`config.mk`:
```
export PLATFORM = ihp-sg13g2
export DESIGN_NAME = uart_rx_byte
export DESIGN_NICKNAME = d
export VERILOG_FILES = /design/src/rtl/uart_pkg.sv /design/src/rtl/rx_sync_filter.sv /design/src/rtl/uart_rx_byte.sv
export SDC_FILE = /design/constraint.sdc
export NUM_CORES = 1
export LEC_CHECK = 0
export ABC_AREA = 1
export ABC_CLOCK_PERIOD_IN_PS = 1800
export BUFFER_PORTS_ARGS = -buffer_cell sg13g2_buf_1
export CORE_ASPECT_RATIO = 0.9
export CORE_MARGIN = 25
export CORE_UTILIZATION = 45
export CTS_CLUSTER_SIZE = 8
export DETAILED_ROUTE_END_ITERATION = 8
export PLACE_DENSITY_LB_ADDON = 0.2
export SLEW_MARGIN = 20
export SYNTH_ARGS = -nofsm -noshare
export SYNTH_HDL_FRONTEND = slang
export SYNTH_SLANG_ARGS = --single-unit
```
`constraint.sdc`:
```
create_clock -name clk -period 1.8 [get_ports clk]
set_input_delay 0.09 -clock clk [delete_from_list [all_inputs] [get_ports clk]]
set_output_delay 0.09 -clock clk [all_outputs]
set_load 0.05 [all_outputs]
```
`src/rtl/uart_pkg.sv`:
```
// Shared UART definitions: FSM state encoding, default bit timing and data width.
// Used by uart_rx_byte and intended for reuse by a future uart_tx_byte.
package uart_pkg;

  // Default bit period: 10 MHz core clock, 115200 baud.
  localparam int unsigned UART_CLKS_PER_BIT = 87;

  // Payload width of one UART frame.
  localparam int unsigned UART_DATA_W = 8;

  // Receiver/transmitter frame states. PARITY is only reachable when the
  // parity option is compiled in.
  typedef enum logic [2:0] {
    IDLE,
    START,
    DATA,
    PARITY,
    STOP,
    WAIT_IDLE
  } uart_state_e;

endpackage

```
`src/rtl/rx_sync_filter.sv`:
```
// Input conditioning for the UART receiver: two-flop synchronizer on the
// asynchronous rx line followed by a 3-tap majority vote to reject
// single-sample noise. All flops preset to 1 (idle line) on reset and hold
// while ce is low.
module rx_sync_filter (
  input  logic clk,
  input  logic rst,
  input  logic ce,
  input  logic rx,
  output logic rxf
);

  logic       sync1;
  logic       sync2;
  logic [2:0] taps;

  // Synchronize rx into the clock domain and shift synced samples into the vote window.
  always_ff @(posedge clk) begin
    if (rst) begin
      sync1 <= 1'b1;
      sync2 <= 1'b1;
      taps  <= '1;
    end else if (ce) begin
      sync1 <= rx;
      sync2 <= sync1;
      taps  <= {taps[1:0], sync2};
    end
  end

  // Majority of the three most recent synced samples.
  always_comb begin
    rxf = (taps[0] & taps[1]) | (taps[0] & taps[2]) | (taps[1] & taps[2]);
  end

endmodule

```
`src/rtl/uart_rx_byte.sv`:
```
// UART byte receiver (8N1, LSB first) feeding the boot loader.
// Produces one-cycle data_valid / frame_err strobes, qualified by ce.
// Optional even-parity bit between data and stop: define UART_RX_PARITY_EN.
module uart_rx_byte
  import uart_pkg::*;
#(
  parameter int unsigned CLKS_PER_BIT = UART_CLKS_PER_BIT,
  parameter int unsigned CNT_W        = 10
) (
  input  logic                   clk,
  input  logic                   rst,
  input  logic                   ce,
  input  logic                   rx,
  output logic [UART_DATA_W-1:0] data_out,
  output logic                   data_valid,
  output logic                   frame_err,
  output logic                   busy
);

  localparam logic [CNT_W-1:0] MID_CNT  = CNT_W'(CLKS_PER_BIT / 2);
  localparam logic [CNT_W-1:0] LAST_CNT = CNT_W'(CLKS_PER_BIT - 1);

  uart_state_e            state,    state_n;
  logic [CNT_W-1:0]       bit_cnt,  bit_cnt_n;
  logic [2:0]             idx,      idx_n;
  logic [UART_DATA_W-1:0] shreg,    shreg_n;
  logic [UART_DATA_W-1:0] data_q,   data_n;
  logic                   dv_q,     dv_n;
  logic                   fe_q,     fe_n;
  logic                   rxf_prev;
  logic                   rxf;
  logic                   mid;
`ifdef UART_RX_PARITY_EN
  logic                   perr_q,   perr_n;
`endif

  rx_sync_filter u_filter (
    .clk (clk),
    .rst (rst),
    .ce  (ce),
    .rx  (rx),
    .rxf (rxf)
  );

  // State and datapath registers; everything holds while ce is low.
  always_ff @(posedge clk) begin
    if (rst) begin
      state    <= IDLE;
      bit_cnt  <= '0;
      idx      <= '0;
      shreg    <= '0;
      data_q   <= '0;
      dv_q     <= 1'b0;
      fe_q     <= 1'b0;
      rxf_prev <= 1'b1;
`ifdef UART_RX_PARITY_EN
      perr_q   <= 1'b0;
`endif
    end else if (ce) begin
      state    <= state_n;
      bit_cnt  <= bit_cnt_n;
      idx      <= idx_n;
      shreg    <= shreg_n;
      data_q   <= data_n;
      dv_q     <= dv_n;
      fe_q     <= fe_n;
      rxf_prev <= rxf;
`ifdef UART_RX_PARITY_EN
      perr_q   <= perr_n;
`endif
    end
  end

  // Next-state, bit timing, shift register and strobe generation.
  // bit_cnt free-runs through START into DATA/PARITY/STOP so every mid-bit
  // sample lands one full bit period after the previous one.
  always_comb begin
    state_n   = state;
    bit_cnt_n = (bit_cnt == LAST_CNT) ? '0 : bit_cnt + 1'b1;
    idx_n     = idx;
    shreg_n   = shreg;
    data_n    = data_q;
    dv_n      = 1'b0;
    fe_n      = 1'b0;
    mid       = (bit_cnt == MID_CNT);
`ifdef UART_RX_PARITY_EN
    perr_n    = perr_q;
`endif

    case (state)
      IDLE: begin
        bit_cnt_n = '0;
        idx_n     = '0;
`ifdef UART_RX_PARITY_EN
        perr_n    = 1'b0;
`endif
        if (rxf_prev && !rxf) begin
          state_n = START;
        end
      end

      START: begin
        if (mid) begin
          if (rxf) begin
            state_n = IDLE;
          end else begin
            state_n = DATA;
            idx_n   = '0;
          end
        end
      end

      DATA: begin
        if (mid) begin
          shreg_n = {rxf, shreg[UART_DATA_W-1:1]};
          if (idx == 3'd7) begin
`ifdef UART_RX_PARITY_EN
            state_n = PARITY;
`else
            state_n = STOP;
`endif
          end else begin
            idx_n = idx + 3'd1;
          end
        end
      end

`ifdef UART_RX_PARITY_EN
      PARITY: begin
        if (mid) begin
          perr_n  = ^{shreg, rxf};
          state_n = STOP;
        end
      end
`endif

      STOP: begin
        if (mid) begin
          if (rxf) begin
            state_n = IDLE;
`ifdef UART_RX_PARITY_EN
            if (perr_q) begin
              fe_n = 1'b1;
            end else begin
              data_n = shreg;
              dv_n   = 1'b1;
            end
`else
            data_n = shreg;
            dv_n   = 1'b1;
`endif
          end else begin
            fe_n    = 1'b1;
            state_n = WAIT_IDLE;
          end
        end
      end

      WAIT_IDLE: begin
        bit_cnt_n = '0;
        if (rxf) begin
          state_n = IDLE;
        end
      end

      default: begin
        state_n = IDLE;
      end
    endcase
  end

  // Strobes are suppressed while ce is low and released on the next ce-active cycle.
  always_comb begin
    data_out   = data_q;
    data_valid = dv_q & ce;
    frame_err  = fe_q & ce;
    busy       = (state != IDLE);
  end

endmodule

```
Word level (Yosys, flattened, before mapping)

Cells that the tools add are included.

Output and inout bits: 11
Register bits: 40
Input port bits: 4
Word-level logic and storage cells: 67

$add $sub $neg: 2
Equal/unequal tests: 15
Reduce and logical (&&, ||, !) cells: 10
Muxes and demuxes: 22
Bitwise logic cells: 7

Operators by type and width:

| operator                                                                | count |
|---|---|
| 3-bit 2-to-1 mux                                                        | 11 |
| 10-bit 2-to-1 mux                                                       | 2 |
| 2-bit inequality test (second input constant)                           | 8 |
| 3-bit case mux with 5 select lines                                      | 1 |
| 10-bit by 1-bit adder with 10-bit output (second input constant)        | 1 |
| 10-bit by 6-bit equality test with 1-bit output (second input constant) | 1 |
| 10-bit by 7-bit equality test with 1-bit output (second input constant) | 1 |
| 3-bit equality test (second input constant)                             | 3 |
| 3-bit case mux with 3 select lines                                      | 1 |
| 7-bit AND reduction                                                     | 1 |
| 1-bit 2-to-1 mux                                                        | 6 |
| 6-bit AND reduction                                                     | 1 |
| 3-bit nonzero test                                                      | 2 |
| 1-bit bitwise AND                                                       | 5 |
| 4-bit AND reduction                                                     | 1 |
| 3-bit by 1-bit adder with 3-bit output (second input constant)          | 1 |
| 3-bit by 1-bit equality test with 1-bit output (second input constant)  | 1 |
| 3-bit by 2-bit equality test with 1-bit output (second input constant)  | 1 |
| 3-bit logical NOT                                                       | 1 |
| 3-bit AND reduction                                                     | 1 |
| 2-bit 2-to-1 mux                                                        | 1 |
| 1-bit OR                                                                | 2 |
| 2-bit OR reduction                                                      | 1 |
| 1-bit logical AND                                                       | 1 |
| 1-bit logical NOT                                                       | 1 |

Depth between registers and ports, before layout

Gate-level depths: netlist of the first run.

Depth after elaboration: 7
Depth in mapped cells: 10
Depth with buffers taken out: 10

Hierarchy

From an unflattened synthesis of the first run, not the netlist that was laid out.

Cells, all modules: 258
Area total of the unflattened synthesis: 3,873.7 µm²

Modules (own cells, without submodules):

| module         | instances | cells each | area an instance (µm²) | sequential area each (µm²) |
|---|---|---|---|---|
| uart_rx_byte   | 1         | 231        | 3,431.0                | 1,714.6 |
| rx_sync_filter | 1         | 27         | 442.7                  | 244.9 |

Worst setup path after synthesis of the first run

Ideal clock, no wire load.

Path kind: flip-flop to flip-flop
Start point: register bit_cnt[1]
End point: register shreg[4]
Data arrival time: 0.993 ns
Slack: 0.686 ns
Period minus slack after synthesis: 1.114 ns
Required time: 1.678 ns
Cell stages (with the launch flop): 10
Setup time: 0.122 ns
Buffers on the path: 1
Cell sequence: dfrbpq_1 > nand2_1 > nor2_2 > nand3_1 > inv_2 > nand3_1 > inv_2 > buf_8 > o21ai_1 > a21oi_2

Cells in the longest elaborated chain, start to end: 2

RTL lines:

| element                                         | line               | RTL |
|---|---|---|
| start: declaration                              | uart_rx_byte.sv:24 | `logic [CNT_W-1:0] bit_cnt, bit_cnt_n;` |
| start signal: assignment                        | uart_rx_byte.sv:61 | `bit_cnt <= bit_cnt_n;` |
| 10-bit by 6-bit equality test with 1-bit output | uart_rx_byte.sv:85 | `mid = (bit_cnt == MID_CNT);` |
| 3-bit AND reduction (no line)                   | n/a                |  |
| end signal: assignment                          | uart_rx_byte.sv:63 | `shreg <= shreg_n;` |
| end: declaration                                | uart_rx_byte.sv:26 | `logic [UART_DATA_W-1:0] shreg, shreg_n;` |

Every way passes these cells.
A chain may end at the register's enable or synchronous reset.

Final worst setup path of the first run

Start point: register bit_cnt[1]
End point: register shreg[2]

Same word-level chain as after synthesis.

==> results of run 1 <==
## layer usage
layer | track usage [%] | wire [um] | vias to the layer above | part of all wire [%]
Metal5 | 0 | 0 | - | 0
Metal4 | 0.0239 | 37 | 0 | 0.66
Metal3 | 6.67 | 2340 | 9 | 42
Metal2 | 10.9 | 3240 | 675 | 58
Metal1 | - | - | 920 | -
## cell usage in the layout (no fill, tap or decap)
cell type,netlist,final
nand2_1,41,41
dfrbpq_1,40,40
tiehi,1,40
nor2_1,37,37
inv_1,28,28
o21ai_1,22,22
buf_1,5,22
a21oi_1,19,19
nand3_1,13,13
nor3_1,11,11
buf_4,1,9
a21oi_2,5,5
nor3_2,4,4
nor2b_1,4,4
inv_2,3,3
nand4_1,3,3
a21o_1,2,2
nor2_2,1,1
and2_1,1,1
nand2b_1,1,1
and3_1,1,1
nand3b_1,1,1
xor2_1,1,1
xnor2_1,1,1
## power breakdown
| part | switching (mW) | internal [mW] | total [mW] |
|---|---|---|---|
| registers | 0.0165 | 1.23 | 1.24 |
| logic | 0.131 | 0.0580 | 0.189 |
| clock network | 0.191 | 0.183 | 0.374 |
## layout make-up
class | instances | share of cell area (%)
clock buffer | 9 | 3.12
inverter | 31 | 4.16
multi-input combinational | 168 | 35.2
sequential | 40 | 46.8
tie | 40 | 6.94
timing repair buffer | 22 | 3.81
## cells by family (layout without fill, tap and decap cells)
group | Yosys count | count (layout)
XOR/XNOR | 2 | 2
buffers and inverters | 38 | 62
flip-flops | 40 | 40
AND/OR/NAND/NOR | 118 | 118
other | 1 | 40
AO/OA/AOI/OAI | 48 | 48
## worst min-delay path: cells and delay by family
family | cells | cell delay (ns)
AO/OA/AOI/OAI | 2 | 0.10
buffers and inverters | 1 | 0.05
## state kept, by name (all words and copies together) (netlist names)
register        count
u_filter.sync2      1
shreg               8
state               3
dv_q                1
u_filter.sync1      1
bit_cnt            10
rxf_prev            1
data_out            8
u_filter.taps       3
idx                 3
fe_q                1
## how the worst max path moves through the flow
stage	startpoint	to	slack (ns)	depth (start not counted)
2_1_floorplan	bit_cnt[1]	shreg[4]	0.69	9
3_3_place_gp	bit_cnt[1]	shreg[1]	0.47	9
3_5_place_dp	bit_cnt[1]	shreg[2]	0.35	9
4_1_cts	bit_cnt[1]	shreg[2]	0.33	9
5_1_grt	bit_cnt[1]	shreg[2]	0.17	9
6_report	bit_cnt[1]	shreg[2]	0.31	9
## metrics by stage
stage / total power [mW] / hold WS (ns)
2_1_floorplan: 1.40 / 0.230
3_3_place_gp: 1.45 / 0.292
3_5_place_dp: 1.45 / 0.298
4_1_cts: 1.82 / 0.0812
5_1_grt: 1.89 / 0.0792
6_report: 1.81 / 0.0810
==> key figures, run 1 <==
Run status
  • Status: complete, no violations

Yosys
  • Post-Syn Area: 3690 um2
  • Largest family of logic cells by synthesized area: simple AND/OR/NAND/NOR gates
  • Sequential share of the synthesized area: 53.1%
  • Most frequent cell after synthesis: nand2_1
  • Simple-gate share of the synthesized area: 26.4%
  • Synth Flop Type: dfrbpq_1
  • Syn Area/Cell: 14.9 um2
  • Xor and xnor area share after synthesis: 0.787%
  • Compound-cell area share of the yosys netlist: 12.7%
  • Main area contributors after synthesis: dfrbpq_1 53%, nand2_1 8.1%, nor2_1 7.3%, o21ai_1 5.4%, a21oi_1 4.7%
  • Number of synthesized register bits: 40
  • Area share of the largest cell type after synthesis: 53.1%
  • Synth unique cells: 25
  • Top cells by count, synth: 41 x nand2_1, 40 x dfrbpq_1, 37 x nor2_1, 28 x inv_1, 22 x o21ai_1
  • Cell taking the most area after synthesis: dfrbpq_1
  • Multiplexer share of the synthesized area: 0%
  • Cells after Synth: 247
  • Synth Warn #: 1

Clock network
  • Clk slew on worst S/H paths: 0.04 ns
  • Clock sinks: 40
  • H-tree depth: 3
  • CTS buffer count: 9
  • Root Buffer: buf_4
  • Worst skew pair latency: 0.23 ns
  • Clk buf depth: 2
  • Post-CTS Setup Bufs: 0
  • CTS tree: done
  • CTS-repair resized insts: 0
  • Post-cts hold buffer count: 0

Timing
  • Fin crit period: 1.49 ns
  • Final slew viol count: 0
  • Fmax: 672 MHz
  • Setup TNS: 0 ns
  • Max-fanout violation count: 0
  • Final hold vios: 0
  • Slew margin rel.: 88.0%
  • Part of the cycle the worst path needs: 82.7%
  • Final Skew: 0.00583 ns
  • Final setup margin: 0.312 ns
  • Slew @ Worst Pin: 0.300 ns
  • RSZ-0062 raised after global routing: no
  • Endpoints failing setup: 0

Critical path
  • Critical Path End Type: flop
  • CP max FO: 8
  • CP max-delay cell: dfrbpq_1
  • Sum of buffers and inverters on the critical path: 3
  • R2R cell count: 9
  • Worst R2R Start: bit_cnt[1]
  • Crit-path max cell delay: 0.22 ns
  • Cells along the critical path: nand2_1, nor2_2, nand3_1, inv_2, nand3_1, inv_2, buf_1, o21ai_1, a21oi_2
  • CP arrival: 1.59 ns
  • Worst path top cell family by delay: simple AND/OR/NAND/NOR gates
  • Critical path class: flop to flop
  • FF-to-FF setup slack: 0.31 ns
  • CP startpoint kind: flop
  • Critical Path RT: 1.90 ns
  • R2R Path End: shreg[2]

Floorplan
  • Row cnt: 22
  • Well tap count: 0
  • Horiz. Die Dim: 145 um
  • Initial Utilization: 46.9%
  • Die H: 136 um
  • I/O pin count: 15
  • Die area: 19,800 um2
  • Core ar.: 7860 um2

Power and ir drop
  • Peak supply drop: 2630 uV
  • Power Density: 432 nW/um2
  • Lkg Pwr: 237 nW

Drt
  • 1st-pass router iterations: 4
  • Post-route ant nets: 0
  • Initial DRC Count: 113
  • Average routed wire per standard cell: 18.1 um
  • Via count: 1,604
  • Post-Route WL: 5610 um
  • Vias per std cell: 5.17
  • DRC Markers: 0

Min path
  • WHS Path Cells: 3
  • Min-delay worst type: primary input to flop
  • Hold EP: u_filter.sync1
  • Hold path startpoint: rx

Place
  • Place WS: 0.354 ns
  • Count of input and output buffers: 14
  • Detailed placement HPWL: 4390 um
  • GP Congestion: 0.442
  • DP Area: 4060 um2
  • DP Cell Count: 301

Global route
  • Initial antenna violation count: 0
  • First-pass GRT wire length: 9370 um
  • GRT overflow: 0
  • GR Util All Layers: 4.26%
  • Largest net degree at the start of global routing: 9
  • Vias in the first global route: 1,635

Final layout
  • Layout Nets: 316
  • Share of layout cells above drive strength 1: 7.10%
  • Util after Layout: 53.2%
  • Fill count: 483
  • Multi-input combinational cell area: 1470 um2
  • # diodes: 0
  • Register area: 1960 um2
  • Area grow syn2layout: 13.5%
  • Final Cell Area: 4190 um2
  • Fin cells: 310

Flow run
  • Max-cap violations: 0
(Power assumes the default switching activity.)
==> run 2: changes to the inputs <==
- ABC_AREA: 1 -> 0
- ABC_CLOCK_PERIOD_IN_PS: 1800 -> 1250
- clock period: 1.8 -> 1.25 ns (I/O delays scaled with it)
==> run 2 against run 1 <==
Critical path depth is 3 lower. Synthesized cell count is 9.7% lower. Cell count is 1.6% lower. Clock power is 45% higher. Critical path type unchanged. Die area is 0.48% higher. Largest power group unchanged. Worst setup slack worse by 0.25 ns. Area after synthesis is 0.74% higher. First-iteration DRC count is 52% lower. Core utilization is 2.2 points higher.
==> key figures, run 2 <==
Run status
  • Status: complete, no violations

Final layout
  • Fill count: 465
  • Most flops, register: bit_cnt
  • Max reg flops: 10
  • Leading cell type in the layout, fill and taps excluded: nand2_1
  • Commonest cells after routing, fill and taps aside: 41 x nand2_1, 40 x tiehi, 40 x buf_1
  • Share of layout cells above drive strength 1: 9.84%
  • Layout Nets: 311
  • Fin cells: 305
  • Area grow syn2layout: 17.9%
  • # diodes: 0

Power and ir drop
  • Final Total Pwr: 2.32 mW
  • Net load switching power: 324 uW
  • Switching share of power: 14.0%
  • Lkg Pwr: 231 nW
  • Power Density: 529 nW/um2
  • Clock power share: 23.5%
  • Peak supply drop: 3340 uV
  • Comb power frac: 2.5%
  • Int Pwr: 1.99 mW
  • Flop pwr share: 74.0%

Yosys
  • Cell taking the most area after synthesis: dfrbpq_1
  • Sequential share of the synthesized area: 52.8%
  • Top cells by count, synth: 41 x nand2_1, 40 x dfrbpq_1, 24 x a21oi_1, 20 x nor2_1, 9 x or2_1
  • Synth Flop Type: dfrbpq_1
  • Syn Area/Cell: 16.7 um2
  • Synth Warn #: 1
  • Post-Syn Area: 3710 um2
  • Main area contributors after synthesis: dfrbpq_1 53%, nand2_1 8.0%, a21oi_1 5.9%, nor2_1 3.9%, xnor2_1 2.7%
  • Most frequent cell after synthesis: nand2_1
  • Synth unique cells: 34
  • Number of synthesized register bits: 40
  • Area share of the largest cell type after synthesis: 52.8%
  • Cells after Synth: 223

Timing
  • Setup TNS: 0 ns
  • Endpoints failing setup: 0
  • Max-fanout violation count: 0
  • Fin crit period: 1.19 ns
  • Slew margin rel.: 89.4%
  • Fmax: 843 MHz
  • Slew @ Worst Pin: 0.265 ns
  • Final setup margin: 0.0641 ns
  • Final slew viol count: 0
  • Final hold vios: 0
  • Part of the cycle the worst path needs: 94.9%
  • Final Skew: 0.00447 ns

Drt
  • Average routed wire per standard cell: 19.0 um
  • Initial DRC Count: 54
  • Vias per std cell: 5.30
  • 1st-pass router iterations: 4
  • Via count: 1,617
  • Post-route ant nets: 0
  • Post-Route WL: 5790 um
  • DRC Markers: 0

Critical path
  • Sum of buffers and inverters on the critical path: 0
  • Levels on crit path: 6
  • Critical path class: flop to flop
  • CP arrival: 1.30 ns
  • Critical Path RT: 1.36 ns
  • Crit-path max cell delay: 0.21 ns
  • Worst path top cell family by delay: simple AND/OR/NAND/NOR gates
  • R2R cell count: 6
  • CP startpoint kind: flop
  • Cells along the critical path: nor2b_2, and4_1, nand2_2, a221oi_1, mux2_1, nor2b_1
  • Critical Path End Type: flop
  • CP max-delay cell: mux2_1
  • CP max FO: 3

Place
  • Detailed placement HPWL: 4490 um
  • GP Congestion: 0.471
  • DP Cell Count: 294
  • Count of input and output buffers: 14
  • Place WS: 0.0457 ns

Clock network
  • H-tree depth: 3
  • Clk buf depth: 2
  • Clk slew on worst S/H paths: 0.04 ns
  • Root Buffer: buf_4
  • CTS buffer count: 9
  • Worst skew pair latency: 0.23 ns
  • CTS tree: done
  • Clock sinks: 40

Global route
  • Initial antenna violation count: 0
  • First-pass GRT wire length: 9340 um
  • GR Util All Layers: 4.30%
  • GRT overflow: 0
  • Vias in the first global route: 1,665
  • Largest net degree at the start of global routing: 9

Floorplan
  • Core ar.: 7900 um2
  • I/O pin count: 15
  • Row cnt: 22
  • Die H: 136 um
  • Well tap count: 0
  • Die area: 19,900 um2
  • Horiz. Die Dim: 146 um
  • Initial Utilization: 47.0%

Flow run
  • Max-cap violations: 0

Min path
  • Min-delay worst type: primary input to flop
  • WHS Path Cells: 3
## run 2: tightest hold or removal path, delay by kind of cell
family                 cells  cell delay, ns
multiplexers               1            0.09
buffers and inverters      1            0.05
AND/OR/NAND/NOR            1            0.06
## run 2: cells by family after synthesis
kind of cell	after synthesis	synth area share (%)
xor+xnor	12	4.69
buf+inv	19	4.64
compound gates	35	8.89
other cells	1	0.195
mux	7	3.52
flops	40	52.8
simple gates	109	25.3
## run 2: power by group through the flow
stage	clock, mW	sequential [mW]	combinational [mW]
finish	0.544	1.71	0.0585
global route	0.611	1.71	0.0681
CTS	0.563	1.71	0.0562
detailed placement	0	1.73	0.0560
global placement	0	1.73	0.0567
floorplan	0	1.73	0.0424
## run 2: routing by layer
metal / track usage [%] / vias up / part of all wire [%] / wire [um]
Metal1: - / 901 / - / -
Metal4: 0 / 0 / 1.2 / 67
Metal5: 0 / - / 0 / 0
Metal3: 6.62 / 17 / 43 / 2470
Metal2: 11.2 / 699 / 56 / 3250
## run 2: path summary, 6_finish.rpt
path	from	to	slack, ns
setup / recovery	bit_cnt[5]	state[1]	0.06
hold / removal	rx	u_filter.sync1	0.09
setup reg to reg	bit_cnt[5]	state[1]	0.06
hold reg to reg	data_out[2]	data_out[2]	0.29
## run 2: area by class of cell
cell class | count | area, um2 | area share [%]
clock buffer | 9 | 131 | 2.98
inverter | 8 | 45.4 | 1.04
multi-input combinational | 163 | 1590 | 36.2
sequential | 40 | 1970 | 45.0
tie | 40 | 290 | 6.63
timing repair buffer | 45 | 356 | 8.12
## run 2: per-stage QoR
stage | instance area [um2] | hold slack (ns) | utilization (%)
6_report | 4380 | 0.0935 | 55.4
5_1_grt | 4380 | 0.0836 | 55.4
4_1_cts | 4330 | 0.0829 | 54.8
3_5_place_dp | 4200 | 0.286 | 53.1
3_3_place_gp | 4200 | 0.280 | 53.1
2_1_floorplan | 4000 | 0.206 | -
## run 2: timing repair
item,CTS,global route
setup endpoints to repair,0,18
hold buffers,0,0
resized for setup,0,13
hold endpoints to repair,0,0
setup buffers,0,2
==> run 3: changes to the inputs <==
- CELL_PAD_IN_SITES_DETAIL_PLACEMENT: not set -> 1
- CELL_PAD_IN_SITES_GLOBAL_PLACEMENT: not set -> 1
- CORE_UTILIZATION: 45 -> 43
==> run 3 against run 2 <==
Hold slack worse by 0.033 ns. Sequential share of layout area is 0.81 points lower. Cell count is 1.3% higher. Total power hardly changed. Critical path depth is 1 higher. First-iteration DRC count is 39% higher. Design area is 1.8% higher. Count of clock-buffer cells in the layout stayed put. Worst setup slack better by 0.011 ns. Non-clock buffer count is 4 higher. Routed wire length is 16% higher.
==> key figures, run 3 (synthesis results as in run 2) <==
Floorplan
  • Core ar.: 8100 um2
  • Horiz. Die Dim: 148 um
  • Die H: 138 um
  • Well tap count: 0
  • I/O pin count: 15
  • Die area: 20,400 um2
  • Initial Utilization: 45.8%
  • Row cnt: 22

Timing
  • Endpoints failing setup: 0
  • Fin crit period: 1.18 ns
  • Final setup margin: 0.0749 ns
  • Slew @ Worst Pin: 0.268 ns
  • RSZ-0062 raised after global routing: yes
  • Final Skew: 0.00350 ns
  • Final slew viol count: 0
  • Max-fanout violation count: 0
  • Slew margin rel.: 89.3%
  • Fmax: 851 MHz
  • Final hold vios: 0
  • Part of the cycle the worst path needs: 94.0%
  • WHS: 0.0603 ns

Final layout
  • Leading cell type in the layout, fill and taps excluded: buf_1
  • Max reg flops: 10
  • # diodes: 0
  • Util after Layout: 55.0%
  • Area grow syn2layout: 20.0%
  • Layout Nets: 315
  • Fin cells: 309
  • Fill count: 571
  • Most flops, register: bit_cnt
  • Share of layout cells above drive strength 1: 13.6%
  • Commonest cells after routing, fill and taps aside: 41 x buf_1, 40 x tiehi, 38 x nand2_1

Clock network
  • Clock sinks: 40
  • H-tree depth: 3
  • Clk slew on worst S/H paths: 0.04 ns
  • Clk buf depth: 2
  • Post-cts hold buffer count: 0
  • CTS tree: done
  • Root Buffer: buf_4
  • Worst skew pair latency: 0.23 ns
  • CTS buffer count: 9

Critical path
  • Worst path top cell family by delay: simple AND/OR/NAND/NOR gates
  • CP max FO: 3
  • Cells along the critical path: nor3_2, and4_1, nand2_2, a221oi_1, buf_2, nand2b_1, a21oi_2
  • Critical Path End Type: flop
  • Critical path class: flop to flop
  • CP max-delay cell: dfrbpq_2
  • Worst R2R Start: bit_cnt[8]
  • CP Launch Point: bit_cnt[8]
  • CP arrival: 1.29 ns
  • Crit-path max cell delay: 0.20 ns
  • CP startpoint kind: flop
  • Sum of buffers and inverters on the critical path: 1
  • Critical Path RT: 1.36 ns

Global route
  • GR Util All Layers: 4.68%
  • First-pass GRT wire length: 10,600 um
  • Largest net degree at the start of global routing: 9
  • Initial antenna violation count: 0
  • GRT overflow: 0
  • Vias in the first global route: 1,765

Drt
  • Vias per std cell: 5.31
  • Post-route ant nets: 0
  • Metal4 routed WL: 60 um
  • Average routed wire per standard cell: 21.7 um
  • Metal2 Wirelength: 3810 um
  • 1st-pass router iterations: 4
  • Initial DRC Count: 75
  • Post-Route WL: 6690 um
  • Metal3 wire len: 2820 um
  • DRC Markers: 0
  • Via count: 1,640

Power and ir drop
  • Final Total Pwr: 2.32 mW
  • Comb power frac: 2.7%
  • Flop pwr share: 74.0%
  • Net load switching power: 324 uW
  • Clock power share: 23.3%
  • Switching share of power: 14.0%
  • Lkg Pwr: 213 nW
  • Int Pwr: 1.99 mW
  • Peak supply drop: 4900 uV
  • Power Density: 520 nW/um2

Place
  • Place WS: 0.0234 ns
  • DP Cell Count: 293
  • Detailed placement HPWL: 5140 um
  • GP Congestion: 0.469
  • Count of input and output buffers: 14

Min path
  • Min-delay worst type: primary input to flop
  • Hold path startpoint: rst

Flow run
  • Max-cap violations: 0

Run status
  • Status: complete, no violations
## run 3: cell types whose count changed in the layout (fill, tap and decap cells not counted), sizes merged
cell and delta:
buf +4
## run 3: cell type report
type	count	area, um2	share of cell area, %
inverters	8	45.4	1.02
repair buffers	49	399	8.95
tie cells	40	290	6.51
multi-input cells	163	1620	36.4
flip-flops and latches	40	1970	44.2
clock buffers	9	131	2.93
## run 3: path summary, 6_finish.rpt
kind	cells past startpoint	slack (ns)	endpoint
hold / removal	2	0.06	idx[0]
setup reg to reg	7	0.07	state[0]
hold reg to reg	2	0.29	data_out[3]
setup / recovery	7	0.07	state[0]
## run 3: worst register-to-register path: stages, from the launching register on
cell and delay (ns):
dfrbpq_2 0.20, nor3_2 0.13, and4_1 0.19, nand2_2 0.08, a221oi_1 0.19, buf_2 0.14, nand2b_1 0.08, a21oi_2 0.06
## run 3: layer usage
layer   GRT usage, %  vias to the layer above  part of all wire, %
Metal1             -                      909                    -
Metal2          11.8                      719                   57
Metal3          7.41                       12                   42
Metal4             0                        0                 0.90
Metal5             0                        -                    0
## run 3: power by group through the flow
stage | Combinational (mW) | Sequential, mW | Clock [mW]
after floorplan | 0.0424 | 1.73 | 0
after global placement | 0.0593 | 1.73 | 0
after detailed placement | 0.0592 | 1.73 | 0
after CTS | 0.0596 | 1.71 | 0.567
after global routing | 0.0721 | 1.71 | 0.622
final | 0.0630 | 1.71 | 0.541
## run 3: per-stage QoR
step / setup TNS [ns] / cell area [um2]
finish: 0 / 4460
floorplan: 0 / 4000
CTS: 0 / 4310
global placement: 0 / 4180
detailed placement: 0 / 4180
global route: -0.0331 / 4460
## run 3: timing repair
action                     CTS  global route
setup buffers                0             7
setup endpoints to repair    0            26
gates resized for setup      0            25
